===== src/rtl/flap_position_sequencer.sv =====
// Flap position sequencer.
// Two requesters share the flap indicator. Manual requests have fixed priority
// over auto requests. The block mirrors the indicator position and issues
// forward-only step pulses, spaced by a mechanical settle interval.
module flap_position_sequencer #(
    parameter int unsigned STEP_CYCLES = 25_000_000
) (
    input  logic       clk,
    input  logic       async_nreset,
    input  logic       manual_valid,
    input  logic [1:0] manual_target,
    output logic       manual_ready,
    input  logic       auto_valid,
    input  logic [1:0] auto_target,
    output logic       auto_ready,
    output logic       change_position_re,
    output logic [1:0] position,
    output logic       busy,
    output logic       done,
    output logic       err,
    output logic       last_src
);

    localparam int unsigned      CNT_W    = $clog2(STEP_CYCLES);
    localparam logic [CNT_W-1:0] GAP_LOAD = CNT_W'(STEP_CYCLES - 1);
    localparam logic [1:0]       POS_DOWN = 2'd2;
    localparam logic [1:0]       POS_BAD  = 2'd3;

    typedef enum logic [2:0] {
        S_IDLE,
        S_PULSE,
        S_GAP,
        S_FINISH,
        S_REJECT
    } state_t;

    state_t           state, state_next;
    logic [1:0]       remaining, remaining_next;
    logic [CNT_W-1:0] count, count_next;
    logic [1:0]       position_next;
    logic             last_src_next;

    logic             manual_accept;
    logic             auto_accept;
    logic             accept;
    logic [1:0]       req_target;
    logic [1:0]       req_steps;

    // Forward steps needed to go from 'from' to 'target' on the 3-position ring.
    function automatic logic [1:0] steps_to(input logic [1:0] target,
                                            input logic [1:0] from);
        logic [2:0] diff;
        diff = {1'b0, target} + 3'd3 - {1'b0, from};
        if (diff >= 3'd3) begin
            diff = diff - 3'd3;
        end
        return diff[1:0];
    endfunction

    assign manual_ready  = (state == S_IDLE);
    assign auto_ready    = (state == S_IDLE) & ~manual_valid;
    assign manual_accept = manual_valid & manual_ready;
    assign auto_accept   = auto_valid & auto_ready;
    assign accept        = manual_accept | auto_accept;
    assign req_target    = manual_accept ? manual_target : auto_target;
    assign req_steps     = steps_to(req_target, position);

    // Next-state logic: arbitration, step sequencing and the settle countdown.
    always_comb begin
        // NOTE: every variable gets a default before the case, so no path leaves one unassigned and no latch is inferred.
        state_next     = state;
        remaining_next = remaining;
        count_next     = count;
        position_next  = position;
        last_src_next  = last_src;
        case (state)
            S_IDLE: begin
                if (accept) begin
                    last_src_next = auto_accept;
                    if (req_target == POS_BAD) begin
                        state_next = S_REJECT;
                    end else if (req_steps == 2'd0) begin
                        state_next = S_FINISH;
                    end else begin
                        state_next     = S_PULSE;
                        remaining_next = req_steps;
                    end
                end
            end
            S_PULSE: begin
                position_next  = (position == POS_DOWN) ? 2'd0 : position + 2'd1;
                remaining_next = remaining - 2'd1;
                count_next     = GAP_LOAD;
                state_next     = S_GAP;
            end
            S_GAP: begin
                if (count == CNT_W'(1)) begin
                    state_next = (remaining != 2'd0) ? S_PULSE : S_FINISH;
                end else begin
                    count_next = count - 1'b1;
                end
            end
            S_FINISH: state_next = S_IDLE;
            S_REJECT: state_next = S_IDLE;
            default:  state_next = S_IDLE;
        endcase
    end

    // State and datapath registers. Outputs are decoded from the next state so that each output comes straight from a flop.
    always_ff @(posedge clk or negedge async_nreset) begin
        if (!async_nreset) begin
            state              <= S_IDLE;
            remaining          <= 2'd0;
            count              <= '0;
            position           <= 2'd0;
            last_src           <= 1'b0;
            change_position_re <= 1'b0;
            busy               <= 1'b0;
            done               <= 1'b0;
            err                <= 1'b0;
        end else begin
            // NOTE: non-blocking assignments make every register sample the pre-edge values, which matches the flops being built.
            state              <= state_next;
            remaining          <= remaining_next;
            count              <= count_next;
            position           <= position_next;
            last_src           <= last_src_next;
            change_position_re <= (state_next == S_PULSE);
            busy               <= (state_next != S_IDLE);
            done               <= (state_next == S_FINISH);
            err                <= (state_next == S_REJECT);
        end
    end

endmodule


===== config.mk =====
export PLATFORM = ihp-sg13g2
export DESIGN_NAME = flap_position_sequencer
export DESIGN_NICKNAME = d
export VERILOG_FILES = /design/src/rtl/flap_position_sequencer.sv
export SDC_FILE = /design/constraint.sdc
export NUM_CORES = 1
export LEC_CHECK = 0
export CORE_AREA = 25 25 128 131
export CTS_CLUSTER_DIAMETER = 50
export CTS_CLUSTER_SIZE = 6
export DETAILED_ROUTE_END_ITERATION = 6
export DIE_AREA = 0 0 153 156
export DONT_BUFFER_PORTS = 1
export SLEW_MARGIN = 20
export SYNTH_ARGS = -nofsm -noshare
export SYNTH_HDL_FRONTEND = slang
export SYNTH_SLANG_ARGS = --single-unit

===== constraint.sdc =====
create_clock -name clk -period 2.13 [get_ports clk]
set_input_delay 0.3195 -clock clk [delete_from_list [all_inputs] [get_ports clk]]
set_output_delay 0.3195 -clock clk [all_outputs]
set_load 0.005 [all_outputs]

# Word-level counts from Yosys, hierarchy flattened
# Cells that the tools add are included.
totals:
  reg_bits: 37
  out_inout_bits: 9
op_classes:
  bitwise: 5
  n_addsub: 6
  muxes: 15
  n_eq_ne: 12
  magnitude_cmp: 1
  reduce_logical: 9
ops:
  columns: ["op", "n"]
  rows:
  - ["$pmux W25 S2", 1]
  - ["$eq A25 B1 Y1 const B", 1]
  - ["$mux W25", 1]
  - ["$sub A25 B1 Y25 const B", 1]
  - ["$mux W2", 8]
  - ["$mux W3", 3]
  - ["$pmux W3 S3", 1]
  - ["$eq A3 B1 Y1 const B", 2]
  - ["$eq A3 B2 Y1 const B", 2]
  - ["$ne A2 B2 Y1 const B", 3]
  - ["$reduce_bool A2 Y1", 3]
  - ["$eq A2 B2 Y1 const B", 2]
  - ["$pmux W2 S2", 1]
  - ["$reduce_and A2 Y1", 2]
  - ["$reduce_and A4 Y1", 1]
  - ["$add A2 B2 Y3 const B", 1]
  - ["$and A1 B1 Y1", 3]
  - ["$eq A3 B3 Y1 const B", 1]
  - ["$ge A3 B2 Y1 const B", 1]
  - ["$logic_not A3 Y1", 1]
  - ["$reduce_bool A3 Y1", 1]
  - ["$sub A3 B2 Y3", 1]
  - ["$add A2 B1 Y2 const B", 1]
  - ["$logic_not A2 Y1", 1]
  - ["other kinds (5)", 5]

# Longest topological paths before layout
# Gate-level depths: netlist of the first run.
logic_depth:
  ltp_word: 13
  mapped_depth: 7
  depth_no_buf: 7

# Least setup slack after synthesis of the first run
# No wires, ideal clock.
synth_path:
  path_kind: "in2reg"
  startpoint: "in manual_valid"
  endpoint: "reg remaining[1]"
  setup_time_ps: 120
  required_time_ps: 2010
  path_slack_ps: 701
  t_arrival_ps: 1309
  stages: 7
  path_cell_list: "buf_2 inv_1 or4_1 and4_1 a221oi_1 or3_1 and4_1"
synth_via:
  elab_chain_cells: 10
  elab_cells_between_ends: 21
  classes_between: "add/sub: 3; order compare: 1; eq/ne: 4; mux: 6; bitwise: 5; reduce/logical: 2"
synth_lines:
  columns: ["element", "line", "source"]
  rows:
  - ["start, declared", "10", "input logic manual_valid,"]
  - ["$and A1 B1 Y1", "62", "assign manual_accept = manual_valid & manual_ready;"]
  - ["$mux W2", "65", "assign req_target = manual_accept ? manual_target : auto_target;"]
  - ["$add A2 B2 Y3", "53", "diff = {1'b0, target} + 3'd3 - {1'b0, from};"]
  - ["$sub A3 B2 Y3", "53", null]
  - ["$ge A3 B2 Y1 / $sub A2 B2 Y2 (equally long branches)", "54, 55", null]
  - ["$mux W2", "54", "if (diff >= 3'd3) begin"]
  - ["$mux W2", "82", "end else if (req_steps == 2'd0) begin"]
  - ["$mux W2", "80", "if (req_target == POS_BAD) begin"]
  - ["$mux W2", "78", "if (accept) begin"]
  - ["$pmux W2 S2", "76", "case (state)"]
  - ["end signal, assigned", "124", "remaining <= remaining_next;"]
  - ["end, declared", "38", "logic [1:0] remaining, remaining_next;"]
# Several ways; a longest one is shown, not always the timed one. The select of a mux whose other input is x is not followed.
# A chain may end at the register's enable or synchronous reset.

==> tab_implementation.tex, run 1 <==
\begin{tabular}{lr}
\hline
Metric & Value \\
\hline
\multicolumn{2}{l}{\textbf{Detailed routing}} \\
\quad Vias after detailed routing & roughly 1600 \\
\quad Drt drc & 0 \\
\quad Metal3 wire len & 2660 um \\
\quad Detail-routed net length per standard cell & 24.7 um \\
\quad Metal4 WL & 69 um \\
\quad First drt pass iteration count & 5 \\
\quad Metal2 Wirelength & between 3000 and 4000 um \\
\quad Remaining antenna violation count & 0 \\
\quad Drt total wl & 5870 um \\
\quad Vias per Instance & $\sim$6.8 \\
\quad Number of DRC markers in iteration 0 & 94 \\
\multicolumn{2}{l}{\textbf{Global route}} \\
\quad Initial antenna violation count & 0 \\
\quad Global-route congestion overflow total & 0 \\
\quad GRT Overall Usage & $\sim$3.6\% \\
\quad Wire length of the first global-routing pass & $\sim$9800 um \\
\quad Via count of the first global-routing pass & 1605 \\
\quad Maximum number of pins on one net before global-route repair & 37 \\
\multicolumn{2}{l}{\textbf{Die}} \\
\quad Core area & between 10000 and 15000 um2 \\
\quad DIE WIDTH & around 150 um \\
\quad Num tapcells & 0 \\
\quad Count of pins on the block boundary & 17 \\
\quad Floorplan die area & between 20000 and 25000 um2 \\
\quad Starting utilization of the core area & a little over a third \\
\quad Number of core rows & 27 \\
\quad Die extent in y & between 150 and 200 um \\
\multicolumn{2}{l}{\textbf{Power}} \\
\quad Proportion of power drawn by flip-flops and latches & 58.7\% \\
\quad Total power after layout & between 0.002 and 0.0025 W \\
\quad Leak pwr & roughly 430 nW \\
\quad Largest vdd supply drop & 9840 uV \\
\quad PD cells & about 530 nW/um2 \\
\quad Switching Share & between 20\% and 30\% \\
\quad Share of power burned in the clock network & between 10\% and 20\% \\
\quad Internal power contribution & about 0.0015 W \\
\quad Psw & around 0.00054 W \\
\quad Combinational power share & between 20\% and 30\% \\
\multicolumn{2}{l}{\textbf{Layout}} \\
\quad Footprint of the multi-input gates & 1730 um2 \\
\quad Number of fill cells in the layout & about 670 \\
\quad P\&R area growth vs syn & 4.41\% \\
\quad Storage cell area & about 1800 um2 \\
\quad Post-route non-filler standard cell count & approximately 240 \\
\quad Layout Cell Area excl Fill & about 3800 um2 \\
\quad Nets@finish & around 240 \\
\quad Total inserted antenna cells & 0 \\
\quad Fraction of final layout cells with drive strength greater than 1 & 5.49\% \\
\quad Core Util, Final & $\sim$36\% \\
\multicolumn{2}{l}{\textbf{Setup path}} \\
\quad Critical register-to-register path startpoint & err \\
\quad FF-to-FF End & remaining[1] \\
\quad Nature of the critical path endpoint & register \\
\quad Largest stage delay, worst path & 240 ps \\
\quad Type of element launching the critical path & register \\
\quad Reg2Reg Setup Slack & $\sim$550 ps \\
\quad Number of cells on the worst reg-to-reg path & 7 \\
\quad Critical path type & register to register \\
\quad Cell type with the highest occurrence count on the critical path & sg13g2\_or3\_1 \\
\quad Required time reported for the critical path endpoint & 2240 ps \\
\quad Critical-path top delay cell & sg13g2\_or3\_1 \\
\quad CP Max Fanout & 8 \\
\quad Kind of cell with the highest combined delay on the critical path & simple AND/OR/NAND/NOR gates \\
\quad CP bufs+invs & 1 \\
\quad Data arrival at the endpoint of the critical path & 1690 ps \\
\quad CP Cell Sequence & or3\_1, buf\_1, o21ai\_1, nand2\_1, a221oi\_1, or3\_1, and4\_1 \\
\multicolumn{2}{l}{\textbf{Synth}} \\
\quad Sequential share of the synthesized area & between 40\% and 50\% \\
\quad Flop and latch count out of synthesis & 36 \\
\quad Yosys synthesis warning count & 1 \\
\quad Primary FF master, synth & sg13g2\_dfrbpq\_1 \\
\quad Largest family of logic cells by synthesized area & simple AND/OR/NAND/NOR gates \\
\quad Post-synth cell types & 30 \\
\quad Mean area per synthesized cell & 16.3 um2 \\
\quad Nets in the synthesized netlist & 230 \\
\quad Synth Cell Area & 3620 um2 \\
\quad Multiplexer fraction of the synthesized cell area & under 10\% \\
\quad Gate count of the mapped netlist & around 220 \\
\quad Xor/xnor cell area share of the yosys netlist & under 10\% \\
\quad Compound-gate portion of the synthesized area & under 10\% \\
\quad Share of synthesized cell area in and, or, nand and nor gates & between 30\% and 40\% \\
\multicolumn{2}{l}{\textbf{Outcome}} \\
\quad Status & completed \\
\multicolumn{2}{l}{\textbf{STA}} \\
\quad Setup TNS after final layout & 0 ps \\
\quad Final-report hold violation count & 0 \\
\quad Worst rel slew slack & 88.7\% \\
\quad Number of failing setup endpoints in the final timing report & 0 \\
\quad Time the worst path needs with I/O delays and setup & about 1600 ps \\
\quad Number of max-fanout violations in the final report & 0 \\
\quad Unrepaired setup endpoints after global routing & false \\
\quad Highest clock rate & around 630 MHz \\
\quad Period utilization & roughly three quarters \\
\quad Final count of pins violating max slew & 0 \\
\quad Worst Max-Slew Pin Slew & around 280 ps \\
\quad Clk\_skew & 7.74 ps \\
\multicolumn{2}{l}{\textbf{Clock tree}} \\
\quad H-tree depth & 3 \\
\quad CTS Buf Count & 9 \\
\quad Clock Pin Slew Worst Setup and Hold Paths & approximately 50 ps \\
\quad Number of hold buffers added after cts & 0 \\
\quad CTS max path bufs & 2 \\
\quad Latest clock arrival within the worst-skew pair & roughly 230 ps \\
\quad Number of setup buffers added after CTS & 0 \\
\quad TritonCTS clock tree & built \\
\quad Clock root buffer master & sg13g2\_buf\_4 \\
\quad Number of sinks on the clock net & 36 \\
\quad Number of gates resized after CTS & 0 \\
\multicolumn{2}{l}{\textbf{Job}} \\
\quad Max Cap Viol & 0 \\
\multicolumn{2}{l}{\textbf{Place}} \\
\quad Placed Cells & about 220 \\
\quad Placement-stage cell area & about 3600 um2 \\
\quad GP Congestion & about 0.5 \\
\quad Number of buffers inserted by port buffering & 0 \\
\quad Half-perimeter wire length of the detailed placement result & 4350 um \\
\multicolumn{2}{l}{\textbf{Worst hold path}} \\
\quad Hold Path Class & input pin to asynchronous set/reset pin \\
\hline
\end{tabular}
[metal layers]
layer   vias up  track usage, %  part of all wire (%)
Metal5        -               0                     0
Metal2      732            9.13                    54
Metal4        0               0                   1.2
Metal3       25            5.73                    45
Metal1      852               -                     -
[layout by cell type (no fill, tap or decap), drive strengths merged, types with 6 or more instances in the layout]
| master | Yosys | routed |
|---|---|---|
| nand3 | 15 | 15 |
| or4 | 6 | 6 |
| nor2b | 7 | 7 |
| nor4 | 8 | 8 |
| nor3 | 7 | 7 |
| nor2 | 27 | 27 |
| buf | 9 | 20 |
| nand4 | 11 | 11 |
| a21oi | 8 | 8 |
| nand2 | 20 | 20 |
| dfrbpq | 36 | 36 |
| o21ai | 13 | 13 |
| inv | 8 | 12 |
| nand2b | 6 | 6 |
[worst reg2reg max path: cells and delay by family (launching register included)]
kind | cells | stage delay [ps]
simple gates | 4 | 620
compound gates | 2 | 450
buf+inv | 1 | 170
flops | 1 | 230
[registers in the layout, indices dropped and copies added (netlist names)]
signal	cells
busy	1
change_position_re	1
count	25
done	1
err	1
last_src	1
position	2
remaining	2
state	2
[final cells by class]
cell class                      instances  area share, %
Inverter                                8           1.30
Sequential cell                        36           46.7
Multi-Input combinational cell        169           45.9
Clock inverter                          4          0.576
Timing Repair Buffer                   11           2.11
Clock buffer                            9           3.46
[metrics by stage]
stage	hold slack (ps)	worst slack (ps)
6_report	186	550
5_1_grt	173	399
4_1_cts	211	549
3_5_place_dp	300	570
3_3_place_gp	297	568
2_1_floorplan	269	701
[kinds of logic (layout without fill, tap and decap cells)]
group / after synthesis / after routing
buffers and inverters: 17 / 32
XOR/XNOR: 8 / 8
multiplexers: 5 / 5
flip-flops: 36 / 36
AND/OR/NAND/NOR: 128 / 128
AO/OA/AOI/OAI: 28 / 28
[synth_stat cells (all sizes together), types with 2 or more instances]
master,n,area (um2)
and4,3,43.5
mux2,4,72.6
o21ai,13,118
nor4,8,120
xnor2,4,58.1
xor2,4,58.1
nand2,20,145
dfrbpq,36,1760
or2,3,27.2
or3,4,50.8
nand4,11,120
nand3,15,136
nand2b,6,54.4
and2,5,45.4
or4,6,87.1
a21o,4,50.8
a21oi,8,72.6
nor2,27,196
and3,2,25.4
buf,9,72.6
inv,8,49.0
a22oi,2,21.7
nand3b,4,50.8
nor3,7,63.5
nor2b,7,63.5
[power by group through the flow]
stage / Sequential, W / Clock (W) / Combinational, W
final: 0.00118 / 0.000318 / 0.000514
after detailed placement: 0.00120 / 0 / 0.000518
after global routing: 0.00121 / 0.000355 / 0.000583
after global placement: 0.00120 / 0 / 0.000513
after floorplan: 0.00117 / 0 / 0.000413
after CTS: 0.00119 / 0.000323 / 0.000520
[how the worst max path moves through the flow]
stage	start	endpoint	slack, ps	cells past startpoint
2_1_floorplan	manual_valid	remaining[1]	700	7
6_report	err	remaining[1]	550	7
5_1_grt	err	remaining[1]	400	7
4_1_cts	err	remaining[1]	550	7
3_3_place_gp	err	remaining[1]	570	7
3_5_place_dp	err	remaining[1]	570	7
Note: power is estimated with default switching activity, not from simulation.
==> run 2: changes to the inputs <==
==> constraint.sdc (replaced) <==
create_clock -name clk -period 1.5 [get_ports clk]
set_input_delay 0.225 -clock clk [delete_from_list [all_inputs] [get_ports clk]]
set_output_delay 0.225 -clock clk [all_outputs]
set_load 0.005 [all_outputs]
==> tab_implementation.tex, run 2 (synthesis gave the netlist of run 1 again) <==
\begin{tabular}{lr}
\hline
Metric & Value \\
\hline
\multicolumn{2}{l}{\textbf{Outcome}} \\
\quad Status & completed \\
\multicolumn{2}{l}{\textbf{Layout}} \\
\quad Number of fill cells in the layout & about 680 \\
\quad Nets@finish & between 200 and 300 \\
\quad Most common library cell in the layout ignoring fill and taps & sg13g2\_dfrbpq\_1 \\
\quad Fraction of final layout cells with drive strength greater than 1 & 6.67\% \\
\quad Largest Register & count \\
\quad Flip-flop count of the largest register, all copies and words added & 25 \\
\quad Total inserted antenna cells & 0 \\
\quad Leading cell types in the layout, fill and taps excluded & sg13g2\_dfrbpq\_1, sg13g2\_buf\_1, sg13g2\_nor2\_1 \\
\quad P\&R area growth vs syn & 8.22\% \\
\multicolumn{2}{l}{\textbf{Detailed routing}} \\
\quad Vias per Instance & between 6 and 7 \\
\quad Vias after detailed routing & 1659 \\
\quad Number of DRC markers in iteration 0 & 90 \\
\quad First drt pass iteration count & 4 \\
\quad Drt drc & 0 \\
\quad Detail-routed net length per standard cell & between 20 and 25 um \\
\quad Remaining antenna violation count & 0 \\
\quad Drt total wl & 6050 um \\
\multicolumn{2}{l}{\textbf{Die}} \\
\quad Num tapcells & 0 \\
\quad DIE WIDTH & approximately 150 um \\
\quad Die extent in y & approximately 160 um \\
\quad Core area & approximately 10000 um2 \\
\quad Number of core rows & 27 \\
\quad Starting utilization of the core area & a little over a third \\
\quad Floorplan die area & around 24000 um2 \\
\quad Count of pins on the block boundary & 17 \\
\multicolumn{2}{l}{\textbf{Clock tree}} \\
\quad Clock root buffer master & sg13g2\_buf\_4 \\
\quad CTS max path bufs & 2 \\
\quad CTS Buf Count & 9 \\
\quad Number of hold buffers added after cts & 0 \\
\quad Latest clock arrival within the worst-skew pair & around 220 ps \\
\quad Clock Pin Slew Worst Setup and Hold Paths & roughly 40 ps \\
\quad Number of sinks on the clock net & 36 \\
\quad H-tree depth & 3 \\
\quad TritonCTS clock tree & built \\
\multicolumn{2}{l}{\textbf{Setup path}} \\
\quad Kind of cell with the highest combined delay on the critical path & simple AND/OR/NAND/NOR gates \\
\quad Required time reported for the critical path endpoint & 1590 ps \\
\quad CP Cell Sequence & or4\_1, nor4\_2, nand4\_1, buf\_2, buf\_1, nand3\_1, buf\_1, nand3\_1 \\
\quad Critical path type & register to register \\
\quad Nature of the critical path endpoint & register \\
\quad CP bufs+invs & 3 \\
\quad Largest stage delay, worst path & around 240 ps \\
\quad Data arrival at the endpoint of the critical path & 1480 ps \\
\quad CP Max Fanout & 7 \\
\quad Critical-path top delay cell & sg13g2\_or4\_1 \\
\quad Type of element launching the critical path & register \\
\multicolumn{2}{l}{\textbf{Power}} \\
\quad PD cells & between 700 and 800 nW/um2 \\
\quad Largest vdd supply drop & about 4300 uV \\
\quad Total power after layout & 0.00289 W \\
\quad Leak pwr & 419 nW \\
\multicolumn{2}{l}{\textbf{STA}} \\
\quad Clk\_skew & roughly 2.6 ps \\
\quad Worst Max-Slew Pin Slew & 219 ps \\
\quad Worst rel slew slack & approximately nine tenths \\
\quad Time the worst path needs with I/O delays and setup & approximately 1400 ps \\
\quad Setup TNS after final layout & 0 ps \\
\quad Number of max-fanout violations in the final report & 0 \\
\quad Number of failing setup endpoints in the final timing report & 0 \\
\quad Final count of pins violating max slew & 0 \\
\quad Final-report hold violation count & 0 \\
\quad Hold slack final & between 100 and 150 ps \\
\quad Period utilization & slightly above 90\% \\
\quad Highest clock rate & between 700 and 800 MHz \\
\multicolumn{2}{l}{\textbf{Global route}} \\
\quad Wire length of the first global-routing pass & around 9700 um \\
\quad Maximum number of pins on one net before global-route repair & 37 \\
\quad Initial antenna violation count & 0 \\
\quad Via count of the first global-routing pass & between 1500 and 2000 \\
\quad Global-route congestion overflow total & 0 \\
\quad GRT Overall Usage & 3.56\% \\
\multicolumn{2}{l}{\textbf{Place}} \\
\quad GP Congestion & 0.506 \\
\quad Half-perimeter wire length of the detailed placement result & between 4000 and 5000 um \\
\quad Number of buffers inserted by port buffering & 0 \\
\multicolumn{2}{l}{\textbf{Job}} \\
\quad Max Cap Viol & 0 \\
\multicolumn{2}{l}{\textbf{Worst hold path}} \\
\quad Hold Path Class & input pin to asynchronous set/reset pin \\
\hline
\end{tabular}
==> run 2: changes by cell type in the layout (fill, tap and decap cells not counted) <==
cell / before / now
sg13g2_or3_1: 4 / 3
sg13g2_buf_2: 0 / 1
sg13g2_and3_2: 0 / 1
sg13g2_or3_2: 0 / 1
sg13g2_nand2_1: 20 / 19
sg13g2_buf_1: 11 / 28
sg13g2_and3_1: 2 / 1
sg13g2_nand2_2: 0 / 1
==> run 2: final cells by class <==
cell class | instances | area (um2) | share of cell area, %
Multi-Input combinational cell | 169 | 1740 | 44.4
Inverter | 8 | 49.0 | 1.25
Clock buffer | 9 | 131 | 3.34
Timing Repair Buffer | 29 | 212 | 5.42
Clock inverter | 4 | 21.8 | 0.556
Sequential cell | 36 | 1760 | 45.0
==> run 2: path summary, 6_finish.rpt <==
check | slack, ps | to | cells after the start | startpoint
worst max-delay path | 110 | count[13] | 8 | count[14]
worst min-delay path | 110 | count[17] | 0 | async_nreset
worst max register to register | 110 | count[13] | 8 | count[14]
worst min register to register | 310 | count[1] | 1 | count[1]
max in group asynchronous | 1370 | state[1] | 0 | async_nreset
min in group clk | 130 | last_src | 2 | auto_valid
==> run 2: per-stage QoR <==
step	util, %	cell area, um2	worst slack, ps	std cells
2_1_floorplan	-	3620	164	222
4_1_cts	37.0	3860	25.6	249
3_5_place_dp	35.6	3710	40.5	236
6_report	37.5	3920	110	255
5_1_grt	37.5	3920	-9.56	255
3_3_place_gp	35.6	3710	83.5	236
==> run 2: timing repair <==
item	in CTS	in global routing
setup buffers	0	6
endpoints found under the setup margin	0	7
resized for setup	0	4
==> run 2: metal layers <==
metal	up-vias	track usage [%]	wire length [um]
Metal4	0	0.0387	162
Metal3	38	5.68	2730
Metal1	888	-	-
Metal5	-	0	0
Metal2	733	8.92	3160
==> run 2: where the power goes <==
group,internal (W),switching (W)
registers,0.00155,0.000121
logic,0.000342,0.000431
clock network,0.000227,0.000215
total,0.00212,0.000767
